===== src/rtl/debounce3_sync.sv =====
// Three-channel synchronizer and debouncer with per-channel change pulses
// and a registered "any asserted" flag aligned with the clean levels.
module debounce3_sync #(
    parameter int WIDTH  = 4,
    parameter int STABLE = 10
) (
    input  logic C,
    input  logic R,
    input  logic CE,
    input  logic I0,
    input  logic I1,
    input  logic I2,
    output logic O0,
    output logic O1,
    output logic O2,
    output logic CHG0,
    output logic CHG1,
    output logic CHG2,
    output logic ANY
);

    generate
        if (STABLE < 1 || STABLE > (1 << WIDTH)) begin : g_bad_stable
            $error("debounce3_sync: STABLE out of range 1..2**WIDTH");
        end
    endgenerate

    localparam logic [WIDTH-1:0] LAST = WIDTH'(STABLE - 1);
    localparam logic [WIDTH-1:0] ONE  = WIDTH'(1);

    logic [2:0]       raw;
    logic [2:0]       s1;
    logic [2:0]       s2;
    logic [2:0]       lvl;
    logic [2:0]       lvl_n;
    logic [2:0]       chg;
    logic [2:0]       chg_n;
    logic [WIDTH-1:0] cnt   [3];
    logic [WIDTH-1:0] cnt_n [3];
    logic             any;

    assign raw = {I2, I1, I0};

    // A return to the held level cancels a pending change outright.
    always_comb begin
        for (int i = 0; i < 3; i++) begin
            lvl_n[i] = lvl[i];
            chg_n[i] = 1'b0;
            cnt_n[i] = cnt[i];
            if (s2[i] == lvl[i]) begin
                cnt_n[i] = '0;
            end else if (CE) begin
                if (cnt[i] == LAST) begin
                    lvl_n[i] = s2[i];
                    cnt_n[i] = '0;
                    chg_n[i] = 1'b1;
                end else begin
                    cnt_n[i] = cnt[i] + ONE;
                end
            end
        end
    end

    always_ff @(posedge C) begin
        if (!R) begin
            s1  <= '0;
            s2  <= '0;
            lvl <= '0;
            chg <= '0;
            any <= 1'b0;
            for (int i = 0; i < 3; i++) begin
                cnt[i] <= '0;
            end
        end else begin
            s1  <= raw;
            s2  <= s1;
            lvl <= lvl_n;
            chg <= chg_n;
            any <= |lvl_n;
            for (int i = 0; i < 3; i++) begin
                cnt[i] <= cnt_n[i];
            end
        end
    end

    assign O0   = lvl[0];
    assign O1   = lvl[1];
    assign O2   = lvl[2];
    assign CHG0 = chg[0];
    assign CHG1 = chg[1];
    assign CHG2 = chg[2];
    assign ANY  = any;

endmodule


===== config.mk =====
export PLATFORM = ihp-sg13g2
export DESIGN_NAME = debounce3_sync
export DESIGN_NICKNAME = d
export VERILOG_FILES = /design/src/rtl/debounce3_sync.sv
export SDC_FILE = /design/constraint.sdc
export NUM_CORES = 1
export LEC_CHECK = 0
export ABC_AREA = 1
export BUFFER_PORTS_ARGS = -buffer_cell sg13g2_buf_2
export CORE_AREA = 20 20 113 116
export DETAILED_ROUTE_END_ITERATION = 16
export DIE_AREA = 0 0 133 136
export PLACE_DENSITY_LB_ADDON = 0.1
export SETUP_SLACK_MARGIN = 0.5
export SYNTH_ARGS = -nofsm -noshare
export SYNTH_HDL_FRONTEND = slang
export SYNTH_SLANG_ARGS = --single-unit

===== constraint.sdc =====
create_clock -name C -period 0.8 [get_ports C]
set_input_delay 0.04 -clock C [delete_from_list [all_inputs] [get_ports C]]
set_output_delay 0.04 -clock C [all_outputs]
set_load 0.03 [all_outputs]

; ---- After elaboration in Yosys (flattened, before gate mapping)
; Memories as Yosys holds them, arrays and structs flattened.
; Index checks and enable logic that the tools add are counted.
; W data, S select, Z words.
[totals]
reg_bits = 13
ram_bits = 12
word_cells = 52
inputBits = 6
n_memories = 1
out_inout_bits = 7
[op_classes]
add_sub_neg = 3
n_eq_ne = 6
bitwise = 5
mux = 26
reduce_logical = 4
[memory_table]
columns = name, words, word_bits, read_ports, rd_ports_with_merged_regs, wr, line_no
row1 = cnt, 3, 4, 3, 0, 3, 38  ; logic [WIDTH-1:0] cnt [3];
[ops]
columns = operator, n
row1 = $mux W4, 12
row2 = $mux W1, 14
row3 = $add A4 B1 Y4 const B, 3
row4 = $eq A4 B4 Y1 const B, 3
row5 = $reduce_or A3 Y1, 4
row6 = $eq A1 B1 Y1, 3
row7 = $or A1 B1 Y1, 3
row8 = $not A1 Y1, 2

; ---- Longest topological paths before layout
; Gate-level depths: netlist of the first run.
[logic_depth]
ltp_word = 5
mapped_depth = 7
mapped_depth_nobuf = 6

; ---- Worst setup path after synthesis of the first run
; No wires, ideal clock.
[synth_path]
kind = reg2reg
start = register lvl[0]
end = memory cnt[0][3]
arrival_ps = 664
path_slack_ps = 20
period_less_slack_ps = 780
setup_ps = 116
stages_incl_launch_ff = 5
path_cell_list = dfrbpq_1 -> nor2_1 -> nand3b_1 -> a21oi_1 -> and2_1
[synth_rtl]
columns = element, line_no
row1 = "start, declared", 34  ; logic [2:0] lvl;
row2 = "start signal, assigned", 77  ; lvl <= lvl_n;
row3 = "end, declared", 38

==> results of run 1 <==
## power breakdown
| part | switching (mW) | total [mW] | internal [mW] |
|---|---|---|---|
| registers | 0.00530 | 1.71 | 1.71 |
| clock network | 0.283 | 0.526 | 0.243 |
| logic | 0.0427 | 0.0640 | 0.0213 |
| total | 0.331 | 2.30 | 1.97 |
## worst min path at each step
stage	start	end	slack, ns	depth (start not counted)
detailed placement	I0	s1[0]	0.19	3
floorplan	I0	s1[0]	0.12	2
global route	I0	s1[0]	-0.02	3
finish	I0	s1[0]	-0.01	3
global placement	I0	s1[0]	0.19	3
CTS	I0	s1[0]	-0.02	3
## state kept, by name (all words and copies together), names as in the netlist
register,flops
cnt,12
lvl,3
s2,3
s1,3
chg,3
ANY,1
## cells in the mapped netlist, drive strengths merged, types with 3 or more instances
cell     n  area [sq um]
a21oi    8          72.6
dfrbpq  25          1220
inv     25           136
nand2   18           142
nand2b   3          27.2
nand3    8          72.6
nor2    15           116
nor2b    3          34.5
nor3    10          90.7
o21ai    4          36.3
## routing by layer
metal | vias to the layer above | global-route usage (%) | wire (microns)
Metal1 | 534 | - | -
Metal2 | 380 | 7.07 | 1970
Metal5 | - | 0 | 0
Metal4 | 0 | 0 | 18
Metal3 | 4 | 4.58 | 1470
## area by class of cell
cell class	instances	area [sq um]	share of cell area (%)
flip-flops and latches	25	1250	41.8
multi-input cells	76	820	27.4
repair buffers	40	503	16.8
tie cells	25	181	6.06
inverters	25	149	4.97
clock buffers	5	72.6	2.43
clock inverters	3	16.3	0.546
## logic make-up after synthesis
family,count (synthesis),share of synthesized area (%)
buffers and inverters,27,8.77
xor gates and xnor gates,2,1.39
AOI/OAI and AO/OA,12,5.21
and+or+nand+nor,62,25.7
DFF,25,58.6
other,1,0.347
## tightest hold or removal path: stages
cell and delay [ns]:
buf_2 0.06, nand2_1 0.03, inv_1 0.02
## what timing repair did
action / 4_1_cts / 5_1_grt
pin swaps: 5 / 14
gates resized for setup: 28 / 27
hold endpoints to repair: 3 / 3
setup endpoints to repair: 32 / 32
setup buffers: 15 / 10
gates cloned: 0 / 0
==> flow_metrics.py, run 1 <==
metrics = {
    "yosys": {
        "yosys_warnings": 2,
        "avgSynthCellArea_sq_um": 16.2,
        "syn_area_sq_um": 2090,
        "netlist_instances": 129,
        "synthFlopType": "dfrbpq_1",
        "synth_seq_cells": 25,
        "ys_seq_area_share_pct": 58.6,
        "ys_types": 19,
    },
    "timing": {
        "rsz0062_at_grt": "yes",
        "report.final.slew_viol_count": 0,
        "tightest_slew_ns": 0.144,
        "timing.fmax_ghz": 1.30,
        "max_slew_margin_pct": 94.2,
        "hold_slack_ns": -0.0129,
        "setup_tns_ns": 0,
        "hold_viol_final": 3,
        "fanout_violations": 0,
        "fin_crit_ns": 0.769,
        "fin_crit_sh_pct": 96.1,
        "clock_skew_ns": 0.00285,
        "finalSetupViolCount": 0,
        "finalWorstSetupSlack_ns": 0.0313,
    },
    "critical_path": {
        "critPathBufInv": 4,
        "slowest_delay_ns": 0.20,
        "worst-path-stages": 7,
        "critical_path.endpoint": "cnt[0][5]",
        "cp_top_family": "buffers and inverters",
        "r2r_slack_ns": 0.03,
        "worstPathArrival_ns": 0.84,
        "cpMostUsedCell": "buf_1",
        "crit_required_ns": 0.87,
        "end_kind": "register",
        "crit_start": "cnt[0][4]",
        "worstSetupStartpointType": "register",
        "critPathMaxFanout": 3,
        "r2r_cells": 7,
        "cpMaxStageDelayCell": "dfrbpq_2",
        "crit_type": "register to register",
        "cp_cell_sequence": "nand2_2, buf_1, buf_1, buf_1, inv_2, o21ai_1, nor3_1",
        "r2r_start": "cnt[0][4]",
        "reg2reg_to": "cnt[0][5]",
    },
    "global_route": {
        "grt_pass1_wl_mm": 5.46,
        "grt.overflow.total": 0,
        "grt_pass1_vias": 940,
        "grt_antenna_before_repair": 0,
        "grt_util_all_layers_pct": 2.83,
        "grt_max_degree": 9,
    },
    "layout": {
        "finalInstanceArea_sq_um": 2990,
        "layout_commonest_cell": "tiehi",
        "n_antenna_cell": 0,
        "drive_gt1_share_pct": 41.2,
        "num-fill-cells": 556,
        "fin_util_pct": 35.6,
        "finalNonFillerCells": 199,
        "area_growth_pct": 43.1,
        "final_cell_mix": "tiehi, inv_1, buf_1",
        "num-nets-final": 204,
    },
    "clock_tree": {
        "htree_num_levels": 2,
        "cts-root-buf": "buf_4",
        "clock_latency_ns": 0.19,
        "clock-sinks": 25,
        "cts_buffer_depth": 2,
        "cts_tree": "built",
        "cts_buffers": 5,
        "cts.clk_slew.worst_paths_ns": 0.05,
    },
    "power": {
        "p_per_area_nw_per_um2": 769,
        "peakVddDrop_mv": 4.50,
        "p_total_mw": 2.30,
        "p_leak_nw": 352,
    },
    "run_status": {
        "outcome": "complete, but fails checks",
        "violations": "negative hold slack",
    },
    "drt": {
        "routed_via_density": 4.61,
        "wire_per_inst_microns": 17.4,
        "vias": 918,
        "antenna_left": 0,
        "drt-total-wl_mm": 3.45,
        "dr.pass1.iters": 3,
        "drc": 0,
        "drt-initial-drc-count": 39,
    },
    "placed_design": {
        "dpl.hpwl_mm": 2.38,
        "io_buffer_count": 12,
        "gp_congestion": 0.478,
        "place_ws_ns": 0.0163,
        "place_area_sq_um": 2410,
        "dp_cells": 166,
    },
    "floorplan": {
        "fp.dieH_microns": 136,
        "die_x_microns": 133,
        "dieArea_sq_um": 18100,
        "initial_core_util_pct": 24.9,
        "nWellTaps": 0,
        "num_rows": 24,
        "pin_count": 13,
        "core_sq_um": 8400,
    },
    "hold_path": {
        "hold_path.class": "primary input to register",
    },
    "flow_run": {
        "cap_violations": 0,
    },
}
No activity file was read; power rests on OpenSTA's default activity.
==> run 2, diff against run 1 <==
CELL_PAD_IN_SITES_DETAIL_PLACEMENT = 0   (was default)
CELL_PAD_IN_SITES_GLOBAL_PLACEMENT = 1   (was default)
SLEW_MARGIN = 20   (was default)
==> run 2 against run 1 <==
- the run still ends with negative hold slack unresolved
- critical path depth is 2 lower
- worst hold slack worse by 0.00084 ns
- combinational power is 3% higher
- sequential power hardly changed
- flip-flop and latch count stayed put
- fmax is 1.5% higher
- worst setup slack better by 0.011 ns
- clock power is 0.8% lower
- design area is 0.85% lower
==> flow_metrics.py, run 2 (synthesized netlist as in run 1, its figures left out) <==
metrics = {
    "layout": {
        "finalInstanceArea_sq_um": 2970,
        "top_register": "cnt",
        "layout_commonest_cell": "tiehi",
        "largest_reg_flops": 12,
        "num-fill-cells": 560,
        "final_cell_mix": "tiehi, inv_1, buf_2",
        "num-nets-final": 201,
        "area_growth_pct": 41.9,
        "multi_input_area_sq_um": 815,
        "drive_gt1_share_pct": 42.3,
        "regArea_sq_um": 1250,
        "n_antenna_cell": 0,
    },
    "critical_path": {
        "end_kind": "register",
        "crit_required_ns": 0.88,
        "crit_type": "register to register",
        "slowest_delay_ns": 0.21,
        "worstPathArrival_ns": 0.84,
        "cp_cell_sequence": "buf_2, nand2_2, xnor2_1, nand4_1, and2_1",
        "worstSetupStartpointType": "register",
        "cpMaxStageDelayCell": "dfrbpq_2",
        "critPathBufInv": 1,
        "cp_top_family": "simple AND/OR/NAND/NOR gates",
        "critPathMaxFanout": 3,
    },
    "floorplan": {
        "nWellTaps": 0,
        "pin_count": 13,
        "dieArea_sq_um": 18100,
        "fp.dieH_microns": 136,
        "num_rows": 24,
        "die_x_microns": 133,
        "initial_core_util_pct": 24.9,
        "core_sq_um": 8400,
    },
    "timing": {
        "tightest_slew_ns": 0.321,
        "fin_crit_ns": 0.757,
        "setup_tns_ns": 0,
        "max_slew_margin_pct": 87.2,
        "rsz0062_at_grt": "yes",
        "report.final.slew_viol_count": 0,
        "hold_slack_ns": -0.0138,
        "clock_skew_ns": 0.00424,
        "hold_viol_final": 3,
        "fin_crit_sh_pct": 94.7,
        "fanout_violations": 0,
        "finalSetupViolCount": 0,
        "timing.fmax_ghz": 1.32,
    },
    "clock_tree": {
        "clock_latency_ns": 0.19,
        "htree_num_levels": 2,
        "cts_buffer_depth": 2,
        "cts-root-buf": "buf_4",
        "cts.clk_slew.worst_paths_ns": 0.05,
        "cts_buffers": 5,
        "cts_tree": "built",
        "clock-sinks": 25,
    },
    "run_status": {
        "outcome": "complete, but fails checks",
        "violations": "negative hold slack",
    },
    "global_route": {
        "grt_antenna_before_repair": 0,
        "grt_pass1_vias": 989,
        "grt_util_all_layers_pct": 2.73,
        "grt_max_degree": 9,
        "grt_pass1_wl_mm": 5.27,
        "grt.overflow.total": 0,
    },
    "drt": {
        "metal4_length_microns": 20,
        "drt-initial-drc-count": 29,
        "vias": 923,
        "drc": 0,
        "antenna_left": 0,
        "wire_per_inst_microns": 17.8,
        "wl_metal2_mm": 1.91,
        "drt-total-wl_mm": 3.48,
        "routed_via_density": 4.71,
        "wl_metal3_mm": 1.55,
        "dr.pass1.iters": 4,
    },
    "placed_design": {
        "gp_congestion": 0.475,
        "dpl.hpwl_mm": 2.40,
        "io_buffer_count": 12,
        "place_area_sq_um": 2420,
    },
    "flow_run": {
        "cap_violations": 0,
    },
    "power": {
        "peakVddDrop_mv": 4.44,
        "p_per_area_nw_per_um2": 775,
        "p_leak_nw": 353,
    },
    "hold_path": {
        "hold_path.class": "primary input to register",
    },
}
run 2: worst paths after layout:
kind / from / end / slack, ns / cells after the start
max reg2reg: cnt[0][0] / cnt[0][3] / 0.04 / 5
min reg2reg: s1[0] / s2[0] / 0.26 / 2
max: cnt[0][0] / cnt[0][3] / 0.04 / 5
min: I1 / s1[1] / -0.01 / 3
run 2: area by class of cell:
class	count	area share [%]
clock buffer	5	2.45
tie	25	6.12
inverter	25	4.89
timing repair buffer	37	16.5
clock inverter	3	0.550
sequential	25	42.1
multi-input combinational	76	27.5
run 2: report_power, final:
| part | internal (mW) | switching (mW) |
|---|---|---|
| combinational | 0.0219 | 0.0439 |
| sequential | 1.71 | 0.00552 |
| clock | 0.243 | 0.279 |
| total | 1.97 | 0.329 |
run 2: per-layer routing:
layer,vias up,share of wire (%),GRT usage (%)
Metal4,0,0.57,0
Metal1,532,-,-
Metal3,6,44,4.91
Metal2,385,55,6.18
Metal5,-,0,0
run 2: what timing repair did:
item / in CTS / in global routing
pin swaps: 9 / 10
setup buffers: 14 / 6
gates resized for setup: 43 / 12
setup endpoints to repair: 32 / 29
hold endpoints to repair: 3 / 3
run 2: worst min-delay path, cell delays in order:
cell and delay (ns):
buf_2 0.06, nand2_1 0.03, inv_1 0.02
run 2: per-stage QoR:
| stage | setup slack (ns) | utilization [%] | total power, mW | cells |
|---|---|---|---|---|
| 3_3_place_gp | 0.0360 | 28.8 | 1.79 | 168 |
| 3_5_place_dp | 0.0488 | 28.8 | 1.79 | 168 |
| 4_1_cts | 0.0565 | 33.9 | 2.33 | 190 |
| 6_report | 0.0427 | 35.3 | 2.30 | 196 |
| 5_1_grt | -0.0183 | 35.3 | 2.39 | 196 |
| 2_1_floorplan | 0.0825 | - | 1.78 | 153 |
==> run 3, diff against run 2 <==
ABC_CLOCK_PERIOD_IN_PS = 800   (was default)
RECOVER_POWER = 25   (was default)
==> run 3 against run 2 <==
- clock skew hardly changed
- wire length is 0.14% lower
- first-iteration DRC count stayed put
- critical endpoint unchanged
- combinational power fell by 0.9%
- the flow still finishes with violations (negative hold slack)
- critical path depth did not move
==> flow_metrics.py, run 3 (synthesized netlist as in run 1, its figures left out) <==
metrics = {
    "run_status": {
        "outcome": "complete, but fails checks",
        "violations": "negative hold slack",
    },
    "floorplan": {
        "die_x_microns": 133,
        "fp.dieH_microns": 136,
        "core_sq_um": 8400,
        "dieArea_sq_um": 18100,
        "num_rows": 24,
        "initial_core_util_pct": 24.9,
        "nWellTaps": 0,
        "pin_count": 13,
    },
    "critical_path": {
        "end_kind": "register",
        "worstSetupStartpointType": "register",
        "crit_type": "register to register",
        "crit_required_ns": 0.88,
        "critPathMaxFanout": 3,
        "worstPathArrival_ns": 0.84,
    },
    "global_route": {
        "grt_max_degree": 9,
        "grt.overflow.total": 0,
        "grt_antenna_before_repair": 0,
        "grt_pass1_wl_mm": 5.27,
        "grt_pass1_vias": 989,
        "grt_util_all_layers_pct": 2.73,
    },
    "drt": {
        "drt-initial-drc-count": 29,
        "highest_layer": "Metal4",
        "drc": 0,
        "wl_metal2_mm": 1.91,
        "vias": 925,
        "antenna_left": 0,
        "routed_via_density": 4.72,
        "wl_metal3_mm": 1.55,
        "metal4_length_microns": 20,
        "wire_per_inst_microns": 17.8,
        "drt-total-wl_mm": 3.48,
        "dr.pass1.iters": 4,
    },
    "timing": {
        "hold_viol_final": 3,
        "rsz0062_at_grt": "yes",
        "fin_crit_sh_pct": 94.7,
        "hold_slack_ns": -0.0138,
        "timing.fmax_ghz": 1.32,
        "fanout_violations": 0,
        "finalSetupViolCount": 0,
        "tightest_slew_ns": 0.321,
        "fin_crit_ns": 0.757,
        "max_slew_margin_pct": 87.2,
        "clock_skew_ns": 0.00424,
        "report.final.slew_viol_count": 0,
    },
    "layout": {
        "area_growth_pct": 41.8,
        "layout_commonest_cell": "tiehi",
        "final_cell_mix": "tiehi, inv_1, buf_2",
        "fin_util_pct": 35.3,
        "num-fill-cells": 561,
        "largest_reg_flops": 12,
        "num-nets-final": 201,
        "n_antenna_cell": 0,
        "top_register": "cnt",
        "drive_gt1_share_pct": 41.8,
        "finalNonFillerCells": 196,
    },
    "placed_design": {
        "gp_congestion": 0.475,
        "dp_cells": 168,
        "io_buffer_count": 12,
        "dpl.hpwl_mm": 2.40,
    },
    "power": {
        "p_per_area_nw_per_um2": 775,
        "p_leak_nw": 353,
        "peakVddDrop_mv": 4.44,
    },
    "clock_tree": {
        "cts.clk_slew.worst_paths_ns": 0.05,
        "cts_buffers": 5,
        "htree_num_levels": 2,
        "cts_tree": "built",
        "clock_latency_ns": 0.19,
        "cts_buffer_depth": 2,
        "cts-root-buf": "buf_4",
        "clock-sinks": 25,
    },
    "hold_path": {
        "hold_path.class": "primary input to register",
    },
    "flow_run": {
        "cap_violations": 0,
    },
}
==> run 3: changes by cell type in the layout (fill, tap and decap cells not counted) <==
cell and change:
buf_1 +1, buf_2 -1
==> run 3: worst paths after layout <==
check	start	to	slack (ns)	cells past startpoint
min	I1	s1[1]	-0.01	3
max	cnt[0][0]	cnt[0][3]	0.04	5
max reg2reg	cnt[0][0]	cnt[0][3]	0.04	5
min reg2reg	s1[0]	s2[0]	0.26	2
==> run 3: final cells by class <==
| class | count | area (sq um) | area share [%] |
|---|---|---|---|
| inverters | 25 | 145 | 4.90 |
| clock inverters | 3 | 16.3 | 0.551 |
| tie cells | 25 | 181 | 6.12 |
| repair buffers | 37 | 486 | 16.4 |
| multi-input cells | 76 | 815 | 27.5 |
| flip-flops and latches | 25 | 1250 | 42.1 |
| clock buffers | 5 | 72.6 | 2.45 |
==> run 3: layer usage <==
| metal | track usage, % | vias up |
|---|---|---|
| Metal1 | - | 532 |
| Metal3 | 4.91 | 6 |
| Metal4 | 0 | 0 |
| Metal5 | 0 | - |
| Metal2 | 6.18 | 387 |
==> run 3: where the power goes <==
group	total [mW]	switching, mW	internal, mW
Combinational	0.0652	0.0438	0.0214
Sequential	1.71	0.00549	1.71
Clock	0.522	0.279	0.243
==> run 3: critical path, stage by stage, from the launching register on <==
cell and delay (ns):
dfrbpq_2 0.21, buf_2 0.08, nand2_2 0.06, xnor2_1 0.10, nand4_1 0.10, and2_1 0.10
==> run 3: timing repair <==
| item | 4_1_cts | 5_1_grt |
|---|---|---|
| setup buffers | 14 | 6 |
| gates resized for setup | 43 | 12 |
| pin swaps | 9 | 10 |
| endpoints found under the setup margin | 32 | 29 |
| cloned | 0 | 0 |
| hold endpoints to repair | 3 | 3 |
==> run 3: through the flow <==
step,total power [mW],worst slack [ns],area [sq um],hold slack (ns),setup TNS [ns]
after global routing,2.39,-0.0183,2960,-0.0306,-0.0602
after floorplan,1.78,0.0825,2330,0.123,0
after detailed placement,1.79,0.0488,2420,0.191,0
after global placement,1.79,0.0360,2420,0.189,0
final,2.30,0.0427,2960,-0.0138,0
after CTS,2.33,0.0565,2850,-0.0256,0
